## config.mk

```make
export PLATFORM = ihp-sg13g2
export DESIGN_NAME = pc_control
export DESIGN_NICKNAME = d
export VERILOG_FILES = /design/src/rtl/pc_control.sv
export SDC_FILE = /design/constraint.sdc
export NUM_CORES = 1
export LEC_CHECK = 0
export ABC_CLOCK_PERIOD_IN_PS = 2500
export BUFFER_PORTS_ARGS = -buffer_cell sg13g2_buf_2
export CAP_MARGIN = 20
export CORE_MARGIN = 25
export CORE_UTILIZATION = 48
export DETAILED_ROUTE_END_ITERATION = 8
export GPL_ROUTABILITY_DRIVEN = 0
export PLACE_DENSITY = 0.78
export SYNTH_ARGS = -nofsm -noshare
export SYNTH_HDL_FRONTEND = slang
export SYNTH_SLANG_ARGS = --single-unit
export TNS_END_PERCENT = 5
```

## constraint.sdc

```tcl
create_clock -name clk -period 2.5 [get_ports clk]
set_input_delay 0.5 -clock clk [delete_from_list [all_inputs] [get_ports clk]]
set_output_delay 0.5 -clock clk [all_outputs]
set_load 0.01 [all_outputs]
```

## src/rtl/pc_control.sv

```systemverilog
// Next-PC generator: PC+2 or PC-relative branch target, plus the architectural PC register.
// Latency: PC_out/taken are combinational (zero cycles); pc_q follows PC_out one edge later.
// Backpressure: pc_en=0 stalls the PC register (holds pc_q); the next-PC logic never stalls.
module pc_control (
    input  logic        clk,
    input  logic        rst,
    input  logic        B,
    input  logic [2:0]  C,
    input  logic [8:0]  I,
    input  logic [2:0]  F,
    input  logic [15:0] PC_in,
    input  logic        pc_en,
    output logic [15:0] PC_out,
    output logic        taken,
    output logic [15:0] pc_q
);

    typedef enum logic [2:0] {
        CC_NEQ    = 3'b000,
        CC_EQ     = 3'b001,
        CC_GT     = 3'b010,
        CC_LT     = 3'b011,
        CC_GTE    = 3'b100,
        CC_LTE    = 3'b101,
        CC_OVF    = 3'b110,
        CC_UNCOND = 3'b111
    } cond_t;

    logic        n_flag;
    logic        z_flag;
    logic        v_flag;
    logic        cond_met;
    logic [15:0] pc_plus2;
    logic [15:0] offset_words;
    logic [15:0] target;
    logic [15:0] pc_d;

    assign n_flag = F[2];
    assign z_flag = F[1];
    assign v_flag = F[0];

    // Decode all eight condition codes explicitly so no code leaves cond_met undefined.
    always_comb begin
        cond_met = 1'b0;
        case (cond_t'(C))
            CC_NEQ:    cond_met = ~z_flag;
            CC_EQ:     cond_met = z_flag;
            CC_GT:     cond_met = ~z_flag & ~n_flag;
            CC_LT:     cond_met = n_flag;
            CC_GTE:    cond_met = z_flag | (~z_flag & ~n_flag);
            CC_LTE:    cond_met = n_flag | z_flag;
            CC_OVF:    cond_met = v_flag;
            CC_UNCOND: cond_met = 1'b1;
            default:   cond_met = 1'b0;
        endcase
    end

    // Next-PC arithmetic; offset is in instruction words, so scale by two bytes. Wraps mod 2^16.
    always_comb begin
        pc_plus2     = PC_in + 16'd2;
        offset_words = {{7{I[8]}}, I};
        target       = pc_plus2 + (offset_words << 1);
        taken        = B & cond_met;
        PC_out       = taken ? target : pc_plus2;
    end

    // PC register next value: load the computed next PC, or hold while stalled.
    always_comb begin
        pc_d = pc_q;
        if (pc_en) begin
            pc_d = PC_out;
        end
    end

    // Architectural PC register; reset clears it immediately and overrides pc_en.
    always_ff @(posedge clk or posedge rst) begin
        if (rst) begin
            pc_q <= 16'h0000;
        end else begin
            pc_q <= pc_d;
        end
    end

endmodule

```

==> metrics.txt, run 1 <==
register bit count reported by yosys 16; Routed wire per std cell between 20 and 25 um; nets 438; Total GRT Usage 0.0703; CTS tree built; Main synth FF type dfrbpq_1; Fin. Hold Viols 0; Clock power frac 0.149; DRC Markers 0; Worst Hold Path Cells 1; Final min period 2.68 ns; drt first pass iters 4; Yosys top cell area share 0.247; r2r endpoint pc_q[12]$_DFFE_PP0P_; diode count 0; crit-path max FO 6; RSZ-0062 raised after global routing true; min-delay src pc_q[1]$_DFFE_PP0P_; synth top area cells dfrbpq_1, mux2_1, xnor2_1; Switching Share 0.260; setup ws final -0.178 ns; P_int 628 uW; Slew Limit Fails 0; Worst Hold Path EP pc_q[1]$_DFFE_PP0P_; Mapped Avg Cell Area between 10 and 15 um2; post-synthesis cell type count 34; Psw between 200 and 250 uW; Syn. warnings 1; kind of critical path in2out; pins over their fanout limit 0; max FFs per register 16; row count 21; fmax 0.373 GHz; multi-input gate area in the final layout between 2000 and 2500 um2; initial antenna violation count 0; Leak around 0.14 uW; leading area contributor after synthesis dfrbpq_1; clk_skew 0 ns; IO buf count 67; Biggest register pc_q; Worst EP required around 2.0 ns; setup violators final 10; Antenna Nets Post-Route 0; status complete, but fails checks; Max clock buf depth 2; Layout area overhead 48.6%; final cell count without fillers roughly 400; Initial Util 0.496; DP HPWL roughly 7 mm; Reg2Reg Setup Slack about 2.0 ns; VDD IR-drop max between 0.001 and 0.0015 V; num ports 68; initial DRC count between 200 and 250; Worst setup EP type output port; filler instances 282; CP startpoint kind input pin; Pwr Density 180 nW/um2; part of the power in registers 0.478; Placed Cells between 300 and 400; power share of the combinational group 0.373; r2r worst-path depth 2; top flop regs pc_q: 16 flops; max_slew headroom 0.913; die width between 100 and 150 um; final core occ 0.738; worst-skew pair later-pin latency between 0.15 and 0.2 ns; CTS clk-pin slew, worst paths approximately 0.03 ns; CTS Hold Bufs 0; ratio of cells with drive above 1 in the final layout 0.264; Worst-Margin Slew 0.219 ns; Mapped Area about 3200 um2; Syn Nets 273; failing checks negative setup slack; H-tree levels 2; Sequential Area a little under 800 um2; most numerous cell in the Yosys netlist nor2_1; Final period util 1.07; CTS sink cnt 16; sequential area share after synthesis 0.247; most frequent cells after synthesis nor2_1, xnor2_1, a21oi_1; via count 2,286; Reg-to-Reg Start pc_q[12]$_DFFE_PP0P_; total gr overflow 0; Die Footprint approximately 17,000 um2; max_cap viols 0; Worst EP arrival 2.18 ns; vias per inst roughly 5.7; largest net degree at the start of global routing 9; Die Ht approximately 130 um; Core Area between 6000 and 7000 um2; Root Buffer buf_4; clock buffer count from CTS 5; # Taps 0; first-pass GRT wire length 14.2 mm; HP Class reg2reg; Post-Route WL around 9.2 mm; Syn Inst Count roughly 240; vias in the first global route 2,264
==> routing by layer <==
layer / routed length, um / global-route usage / up-vias
Metal5: 0 / 0 / -
Metal4: 519 / 0.00185 / 0
Metal3: 3720 / 0.101 / 93
Metal2: 5000 / 0.189 / 1017
Metal1: - / - / 1176
==> cells by family (layout without fill, tap and decap cells) <==
group	count (synthesis)	count (layout)	share of synthesized area
DFF	16	16	0.247
xor gates and xnor gates	30	30	0.137
and+or+nand+nor	103	103	0.303
AOI/OAI and AO/OA	47	47	0.152
buffers and inverters	25	188	0.0628
muxes	17	17	0.0977
==> placed cells by master, fill, tap and decap left out, drive strengths merged <==
master / synthesis / routed
xor2: 10 / 10
inv: 13 / 13
nand3b: 1 / 1
o21ai: 11 / 11
xnor2: 20 / 20
or4: 2 / 2
nor2b: 2 / 2
nand2b: 5 / 5
and2: 7 / 7
a21oi: 19 / 19
a22oi: 5 / 5
a21o: 9 / 9
nand4: 9 / 9
or2: 7 / 7
nor2: 21 / 21
a221oi: 3 / 3
nand2: 17 / 17
nor4: 7 / 7
and4: 1 / 1
or3: 3 / 3
nor3: 7 / 7
nand3: 9 / 9
mux2: 17 / 17
and3: 5 / 5
dfrbpq: 16 / 16
buf: 12 / 175
==> worst max path at each step <==
stage	startpoint	to	depth (start not counted)
global placement	PC_in[1]	PC_out[14]	12
finish	PC_in[1]	PC_out[11]	18
detailed placement	PC_in[1]	PC_out[13]	12
floorplan	PC_in[1]	PC_out[14]	12
CTS	PC_in[4]	PC_out[13]	13
global route	PC_in[1]	PC_out[13]	15
==> layout make-up <==
| type | instances | area share |
|---|---|---|
| clock buffer | 5 | 0.0154 |
| timing repair buffer | 170 | 0.322 |
| sequential | 16 | 0.166 |
| inverter | 13 | 0.0150 |
| multi-input combinational | 197 | 0.482 |
==> metrics by stage <==
step	setup WS, ns	hold WS [ns]	total power [uW]	instance area, um2	TNS, ns
floorplan	-0.0501	0.325	554	3180	-0.0832
global placement	-0.128	0.308	685	4250	-0.451
detailed placement	-0.246	0.309	692	4250	-0.903
CTS	-0.105	0.319	838	4630	-0.507
global route	-0.284	0.325	898	4720	-2.37
finish	-0.178	0.315	848	4720	-1.16
==> critical path, cell delays in order <==
cell	delay, ns
buf_16	0.06
buf_1	0.09
o21ai_1	0.17
buf_4	0.15
a21oi_2	0.07
buf_1	0.09
a21o_1	0.13
buf_1	0.07
nand4_1	0.06
a21oi_1	0.08
or2_1	0.12
buf_1	0.07
buf_1	0.06
buf_1	0.06
a21o_1	0.11
nand2_2	0.04
xor2_1	0.13
buf_2	0.12
==> power by group through the flow <==
stage	Clock (uW)	Combinational, uW	Sequential [uW]
after CTS	128	303	407
after floorplan	0	139	415
after global routing	142	346	410
final	126	317	406
after global placement	0	277	408
after detailed placement	0	282	410
==> timing repair <==
item | in CTS | in global routing
setup buffers | 17 | 6
pin swaps | 14 | 21
gates resized for setup | 19 | 12
setup endpoints to repair | 8 | 11
endpoints found under the hold margin | 0 | 0
Power figures use the tool's default switching activity.
==> inputs of run 2 (changes only) <==
CELL_PAD_IN_SITES_DETAIL_PLACEMENT = 0   (was unset)
CELL_PAD_IN_SITES_GLOBAL_PLACEMENT = 1   (was unset)
CORE_UTILIZATION = 35   (was 48)
PLACE_DENSITY = unset   (was 0.78)
PLACE_DENSITY_LB_ADDON = 0.1   (was unset)
==> run 2 against run 1 <==
First-iteration DRC count decreased by 40%. Sequential cell count unchanged. Global-route usage decreased by 1.5 points. The run still ends with negative setup slack unresolved. Combinational power decreased by 3%. Worst setup slack improved by 0.026 ns. Register-to-register slack about the same. Sequential share of layout area increased by 0.090 points. Clock power increased by 4%. Via count decreased by 5.7%. Die area increased by 22%. Critical endpoint is now PC_out[12]. Routed wire length decreased by 5.0%. Clock skew unchanged.
==> metrics.txt, run 2 (synthesis gave the netlist of run 1 again) <==
clock buffer count from CTS 5 (unchanged); most common cell after layout, fill and taps aside buf_1 (unchanged); Die Footprint 21,100 um2 (was 17,300 um2); IO buf count 67 (unchanged); Pwr Density 180 nW/um2 (about the same); RSZ-0062 raised after global routing true (unchanged); fmax 0.377 GHz (was 0.373 GHz); Critical Path Slowest Stage Cell and4_2 (was o21ai_1); pins over their fanout limit 0 (unchanged); Routed wire per std cell 21.9 um (was 23.0 um); CTS clk-pin slew, worst paths 0.03 ns (about the same); clk_skew 0 ns (unchanged); Worst-Margin Slew 0.202 ns (was 0.219 ns); Worst Hold Path EP pc_q[4]$_DFFE_PP0P_ (was pc_q[1]$_DFFE_PP0P_); total gr overflow 0 (unchanged); P_int 623 uW (was 628 uW); via count 2,156 (was 2,286); setup ws final -0.153 ns (was -0.178 ns); Worst EP arrival 2.15 ns (was 2.18 ns); min-delay src pc_q[4]$_DFFE_PP0P_ (was pc_q[1]$_DFFE_PP0P_); part of the power in registers 0.479 (was 0.478); initial DRC count 134 (was 225); CP startpoint kind input pin (unchanged); max FFs per register 16 (unchanged); initial antenna violation count 0 (unchanged); most frequent cells in the layout buf_1, buf_2, nor2_1 (was buf_1, buf_2, nor2_1, xnor2_1); drt first pass iters 4 (unchanged); HP Class reg2reg (unchanged); Final period util 1.06 (was 1.07); nets 437 (was 438); Finished Cell Area 4700 um2 (was 4720 um2); CP Cell Sequence buf_8 > and4_2 > and2_2 > a221oi_1 > buf_1 > a221oi_1 > and3_1 > o21ai_1 > buf_2 > buf_1 > nand2b_1 > o21ai_1 > xnor2_1 > buf_2 (was buf_16 > buf_1 > o21ai_1 > buf_4 > a21oi_2 > buf_1 > a21o_1 > buf_1 > nand4_1 > a21oi_1 > or2_1 > buf_1 > buf_1 > buf_1 > a21o_1 > nand2_2 > xor2_1 > buf_2); Worst Hold Path Cells 1 (unchanged); Biggest register pc_q (unchanged); Switching Share 0.262 (was 0.260); Die Ht 145 um (was 131 um); Reg2Reg Setup Slack 2.01 ns (was 2.00 ns); Total GRT Usage 0.0555 (was 0.0703); worst-skew pair later-pin latency 0.18 ns (about the same); max_slew headroom 0.919 (was 0.913); H-tree levels 2 (unchanged); Fin. Hold Viols 0 (unchanged); kind of critical path in2out (unchanged); diode count 0 (unchanged); vias in the first global route 2,269 (was 2,264); vias per inst 5.39 (was 5.70); DP HPWL 7.30 mm (was 7.15 mm); largest net degree at the start of global routing 9 (unchanged); peak per-stage delay on the critical path 0.23 ns (was 0.17 ns); Clock power frac 0.155 (was 0.149); VDD IR-drop max 0.00162 V (was 0.00138 V); CTS tree built (unchanged); Slew Limit Fails 0 (unchanged); Psw 221 uW (was 220 uW); crit-path leading delay family simple AND/OR/NAND/NOR gates (was buffers and inverters); setup violators final 8 (was 10); failing checks negative setup slack (unchanged); max_cap viols 0 (unchanged); Leak 0.266 uW (was 0.143 uW); num ports 68 (unchanged); first-pass GRT wire length 13.7 mm (was 14.2 mm); top flop regs pc_q: 16 flops (unchanged); Reg-to-Reg Start pc_q[12]$_DFFE_PP0P_ (unchanged); r2r worst-path depth 2 (unchanged); TNS Setup -0.645 ns (was -1.16 ns); CTS sink cnt 16 (unchanged); Antenna Nets Post-Route 0 (unchanged); Root Buffer buf_4 (unchanged); Post-Route WL 8.78 mm (was 9.24 mm); ratio of cells with drive above 1 in the final layout 0.260 (was 0.264); Max clock buf depth 2 (unchanged); die width 145 um (was 131 um); Worst setup EP type output port (unchanged); Buf+Inv Stages, Crit Path 5 (was 9); CTS Hold Bufs 0 (unchanged); Worst EP required 2.00 ns (about the same); Final min period 2.65 ns (was 2.68 ns); DRC Markers 0 (unchanged); Initial Util 0.370 (was 0.496); r2r endpoint pc_q[12]$_DFFE_PP0P_ (unchanged); # Taps 0 (unchanged); crit-path max FO 6 (unchanged); power share of the combinational group 0.366 (was 0.373); dpl cell area 4240 um2 (was 4250 um2); Core Area 8580 um2 (was 6400 um2); status complete, but fails checks (unchanged); row count 24 (was 21); Layout area overhead 47.8% (was 48.6%)
## run 2: changes by cell type in the layout (fill, tap and decap cells not counted), sizes merged
| cell | before | now |
|---|---|---|
| buf | 175 | 174 |
## run 2: timing repair
item	4_1_cts	5_1_grt
endpoints found under the hold margin	0	0
setup buffers	15	8
endpoints found under the setup margin	9	10
gates resized for setup	18	8
pin swaps	21	14
## run 2: worst max path at each step
stage	start	endpoint	slack, ns	depth (start not counted)
floorplan	PC_in[1]	PC_out[14]	-0.05	12
global placement	PC_in[1]	PC_out[14]	-0.21	12
detailed placement	PC_in[3]	PC_out[15]	-0.24	13
CTS	PC_in[4]	PC_out[12]	-0.09	13
global route	PC_in[4]	PC_out[12]	-0.26	14
finish	PC_in[4]	PC_out[12]	-0.15	14
## run 2: layer usage
layer / vias to the layer above / routed length [um] / GRT usage
Metal1: 1175 / - / -
Metal2: 953 / 4450 / 0.130
Metal3: 28 / 4240 / 0.0958
Metal4: 0 / 98 / 0
Metal5: - / 0 / 0
## run 2: metrics by stage
stage                     hold slack (ns)  cells   util  power [uW]  setup slack (ns)
after floorplan                     0.325    238      -         554           -0.0501
after CTS                           0.319    392  0.533         841           -0.0852
after detailed placement            0.309    372  0.494         694            -0.239
final                               0.316    400  0.547         844            -0.153
after global routing                0.326    400  0.547         894            -0.262
after global placement              0.308    372  0.494         693            -0.209
## run 2: area by class of cell
| class | instances | area [um2] |
|---|---|---|
| flip-flops and latches | 16 | 784 |
| inverters | 13 | 70.8 |
| clock buffers | 5 | 72.6 |
| repair buffers | 169 | 1480 |
| multi-input cells | 197 | 2280 |
| fillers | 525 | 3880 |
## run 2: power groups by stage
stage                     Sequential [uW]  Combinational, uW  Clock, uW
after global placement                408                284          0
after CTS                             406                303        133
after global routing                  408                342        143
final                                 405                309        131
after floorplan                       415                139          0
after detailed placement              409                286          0
==> inputs of run 3 (changes only) <==
RECOVER_POWER = 100   (was unset)
==> run 3 against run 2 <==
The run still ends with negative setup slack unresolved. Clock skew unchanged. Cell count unchanged. Hold slack worse by 0.0016 ns. Register-to-register slack about the same.
==> metrics.txt, run 3 (synthesis gave the netlist of run 1 again) <==
DRC Markers 0 (unchanged); Final period util 1.06 (about the same); top flop regs pc_q: 16 flops (unchanged); IO buf count 67 (unchanged); HP Class reg2reg (unchanged); initial antenna violation count 0 (unchanged); first-pass GRT wire length 13.7 mm (unchanged); Critical Path Slowest Stage Cell and4_2 (unchanged); vias in the first global route 2,269 (unchanged); Total GRT Usage 0.0555 (unchanged); drt first pass iters 4 (unchanged); ratio of cells with drive above 1 in the final layout 0.213 (was 0.260); vias per inst 5.40 (was 5.39); DP HPWL 7.30 mm (unchanged); total gr overflow 0 (unchanged); status complete, but fails checks (unchanged); setup violators final 8 (unchanged); clock buffer count from CTS 5 (unchanged); Placed Cells 372 (unchanged); max_cap viols 0 (unchanged); Reg-to-Reg Start pc_q[12]$_DFFE_PP0P_ (unchanged); filler instances 537 (was 525); crit-path max FO 6 (unchanged); via count 2,159 (was 2,156); Initial Util 0.370 (unchanged); Routed wire per std cell 21.9 um (about the same); Crit. Startpoint PC_in[4] (unchanged); pins over their fanout limit 0 (unchanged); Worst-Margin Slew 0.202 ns (about the same); max_slew headroom 0.920 (was 0.919); nets 437 (unchanged); Worst Hold Path EP pc_q[4]$_DFFE_PP0P_ (unchanged); Reg2Reg Setup Slack 2.01 ns (about the same); kind of critical path in2out (unchanged); worst-skew pair later-pin latency 0.18 ns (about the same); Max clock buf depth 2 (unchanged); Worst Hold Path Cells 1 (unchanged); row count 24 (unchanged); CP Cell Sequence buf_8 > and4_2 > and2_2 > a221oi_1 > buf_1 > a221oi_1 > and3_1 > o21ai_1 > buf_2 > buf_1 > nand2b_1 > o21ai_1 > xnor2_1 > buf_2 (unchanged); CTS sink cnt 16 (unchanged); min-delay src pc_q[4]$_DFFE_PP0P_ (unchanged); failing checks negative setup slack (unchanged); Antenna Nets Post-Route 0 (unchanged); max FFs per register 16 (unchanged); CP startpoint kind input pin (unchanged); setup ws final -0.153 ns (about the same); Worst EP arrival 2.15 ns (about the same); crit-path leading delay family simple AND/OR/NAND/NOR gates (unchanged); Worst EP required 2.00 ns (about the same); # Taps 0 (unchanged); CTS clk-pin slew, worst paths 0.03 ns (about the same); clk_skew 0 ns (unchanged); Fin. Hold Viols 0 (unchanged); Buf+Inv Stages, Crit Path 5 (unchanged); initial DRC count 146 (was 134); Layout area overhead 46.7% (was 47.8%); RSZ-0062 raised after global routing true (unchanged); VDD IR-drop max 0.00151 V (was 0.00162 V); Slew Limit Fails 0 (unchanged); Core Area 8580 um2 (unchanged); die width 145 um (unchanged); fmax 0.377 GHz (about the same); peak per-stage delay on the critical path 0.23 ns (about the same); Root Buffer buf_4 (unchanged); Biggest register pc_q (unchanged); Final min period 2.65 ns (about the same); r2r worst-path depth 2 (unchanged); Die Footprint 21,100 um2 (unchanged); final cell count without fillers 400 (unchanged); num ports 68 (unchanged); Pwr Density 179 nW/um2 (was 180 nW/um2); H-tree levels 2 (unchanged); Worst setup EP type output port (unchanged); r2r endpoint pc_q[12]$_DFFE_PP0P_ (unchanged); most frequent cells in the layout buf_1, buf_2, nor2_1 (unchanged); Post-Route WL 8.77 mm (was 8.78 mm); Leak 0.265 uW (was 0.266 uW); dpl ws -0.239 ns (unchanged); largest net degree at the start of global routing 9 (unchanged); diode count 0 (unchanged); CTS tree built (unchanged); Die Ht 145 um (unchanged); most common cell after layout, fill and taps aside buf_1 (unchanged)
## run 3: where the power goes
part           internal, uW  total (uW)  switching [uW]
sequential              392         404            11.6
clock                  73.1         131            57.3
combinational           149         300             151
## run 3: layout make-up
class                           count  area (um2)  share of cell area
Inverter                           13        70.8              0.0152
Multi-Input combinational cell    197        2280               0.490
Timing Repair Buffer              169        1450               0.311
Sequential cell                    16         784               0.168
Clock buffer                        5        72.6              0.0156
## run 3: metrics by stage
| stage | instance area (um2) | TNS [ns] | hold WS, ns | util | power (uW) |
|---|---|---|---|---|---|
| finish | 4660 | -0.644 | 0.314 | 0.543 | 834 |
| global route | 4660 | -1.93 | 0.325 | 0.543 | 885 |
| CTS | 4570 | -0.301 | 0.319 | 0.533 | 841 |
| detailed placement | 4240 | -1.25 | 0.309 | 0.494 | 694 |
| global placement | 4240 | -1.15 | 0.308 | 0.494 | 693 |
| floorplan | 3180 | -0.0832 | 0.325 | - | 554 |
## run 3: per-layer routing
| metal | GRT usage | routed length [um] | vias to the layer above |
|---|---|---|---|
| Metal1 | - | - | 1175 |
| Metal2 | 0.130 | 4460 | 956 |
| Metal3 | 0.0958 | 4210 | 28 |
| Metal4 | 0 | 98 | 0 |
| Metal5 | 0 | 0 | - |
## run 3: worst max path at each step
stage	endpoint	slack, ns	depth (start not counted)
floorplan	PC_out[14]	-0.05	12
global route	PC_out[12]	-0.26	14
detailed placement	PC_out[15]	-0.24	13
CTS	PC_out[12]	-0.09	13
global placement	PC_out[14]	-0.21	12
finish	PC_out[12]	-0.15	14
## run 3: timing repair
| item | in CTS | in global routing |
|---|---|---|
| resized for setup | 18 | 8 |
| endpoints found under the setup margin | 9 | 10 |
| pin swaps | 21 | 14 |
| hold buffers | 0 | 0 |
| setup buffers | 15 | 8 |
## run 3: worst reg2reg max path, stage by stage, from the launching register on
cell and delay [ns]:
dfrbpq_1 0.17, or2_1 0.10, a21o_1 0.11
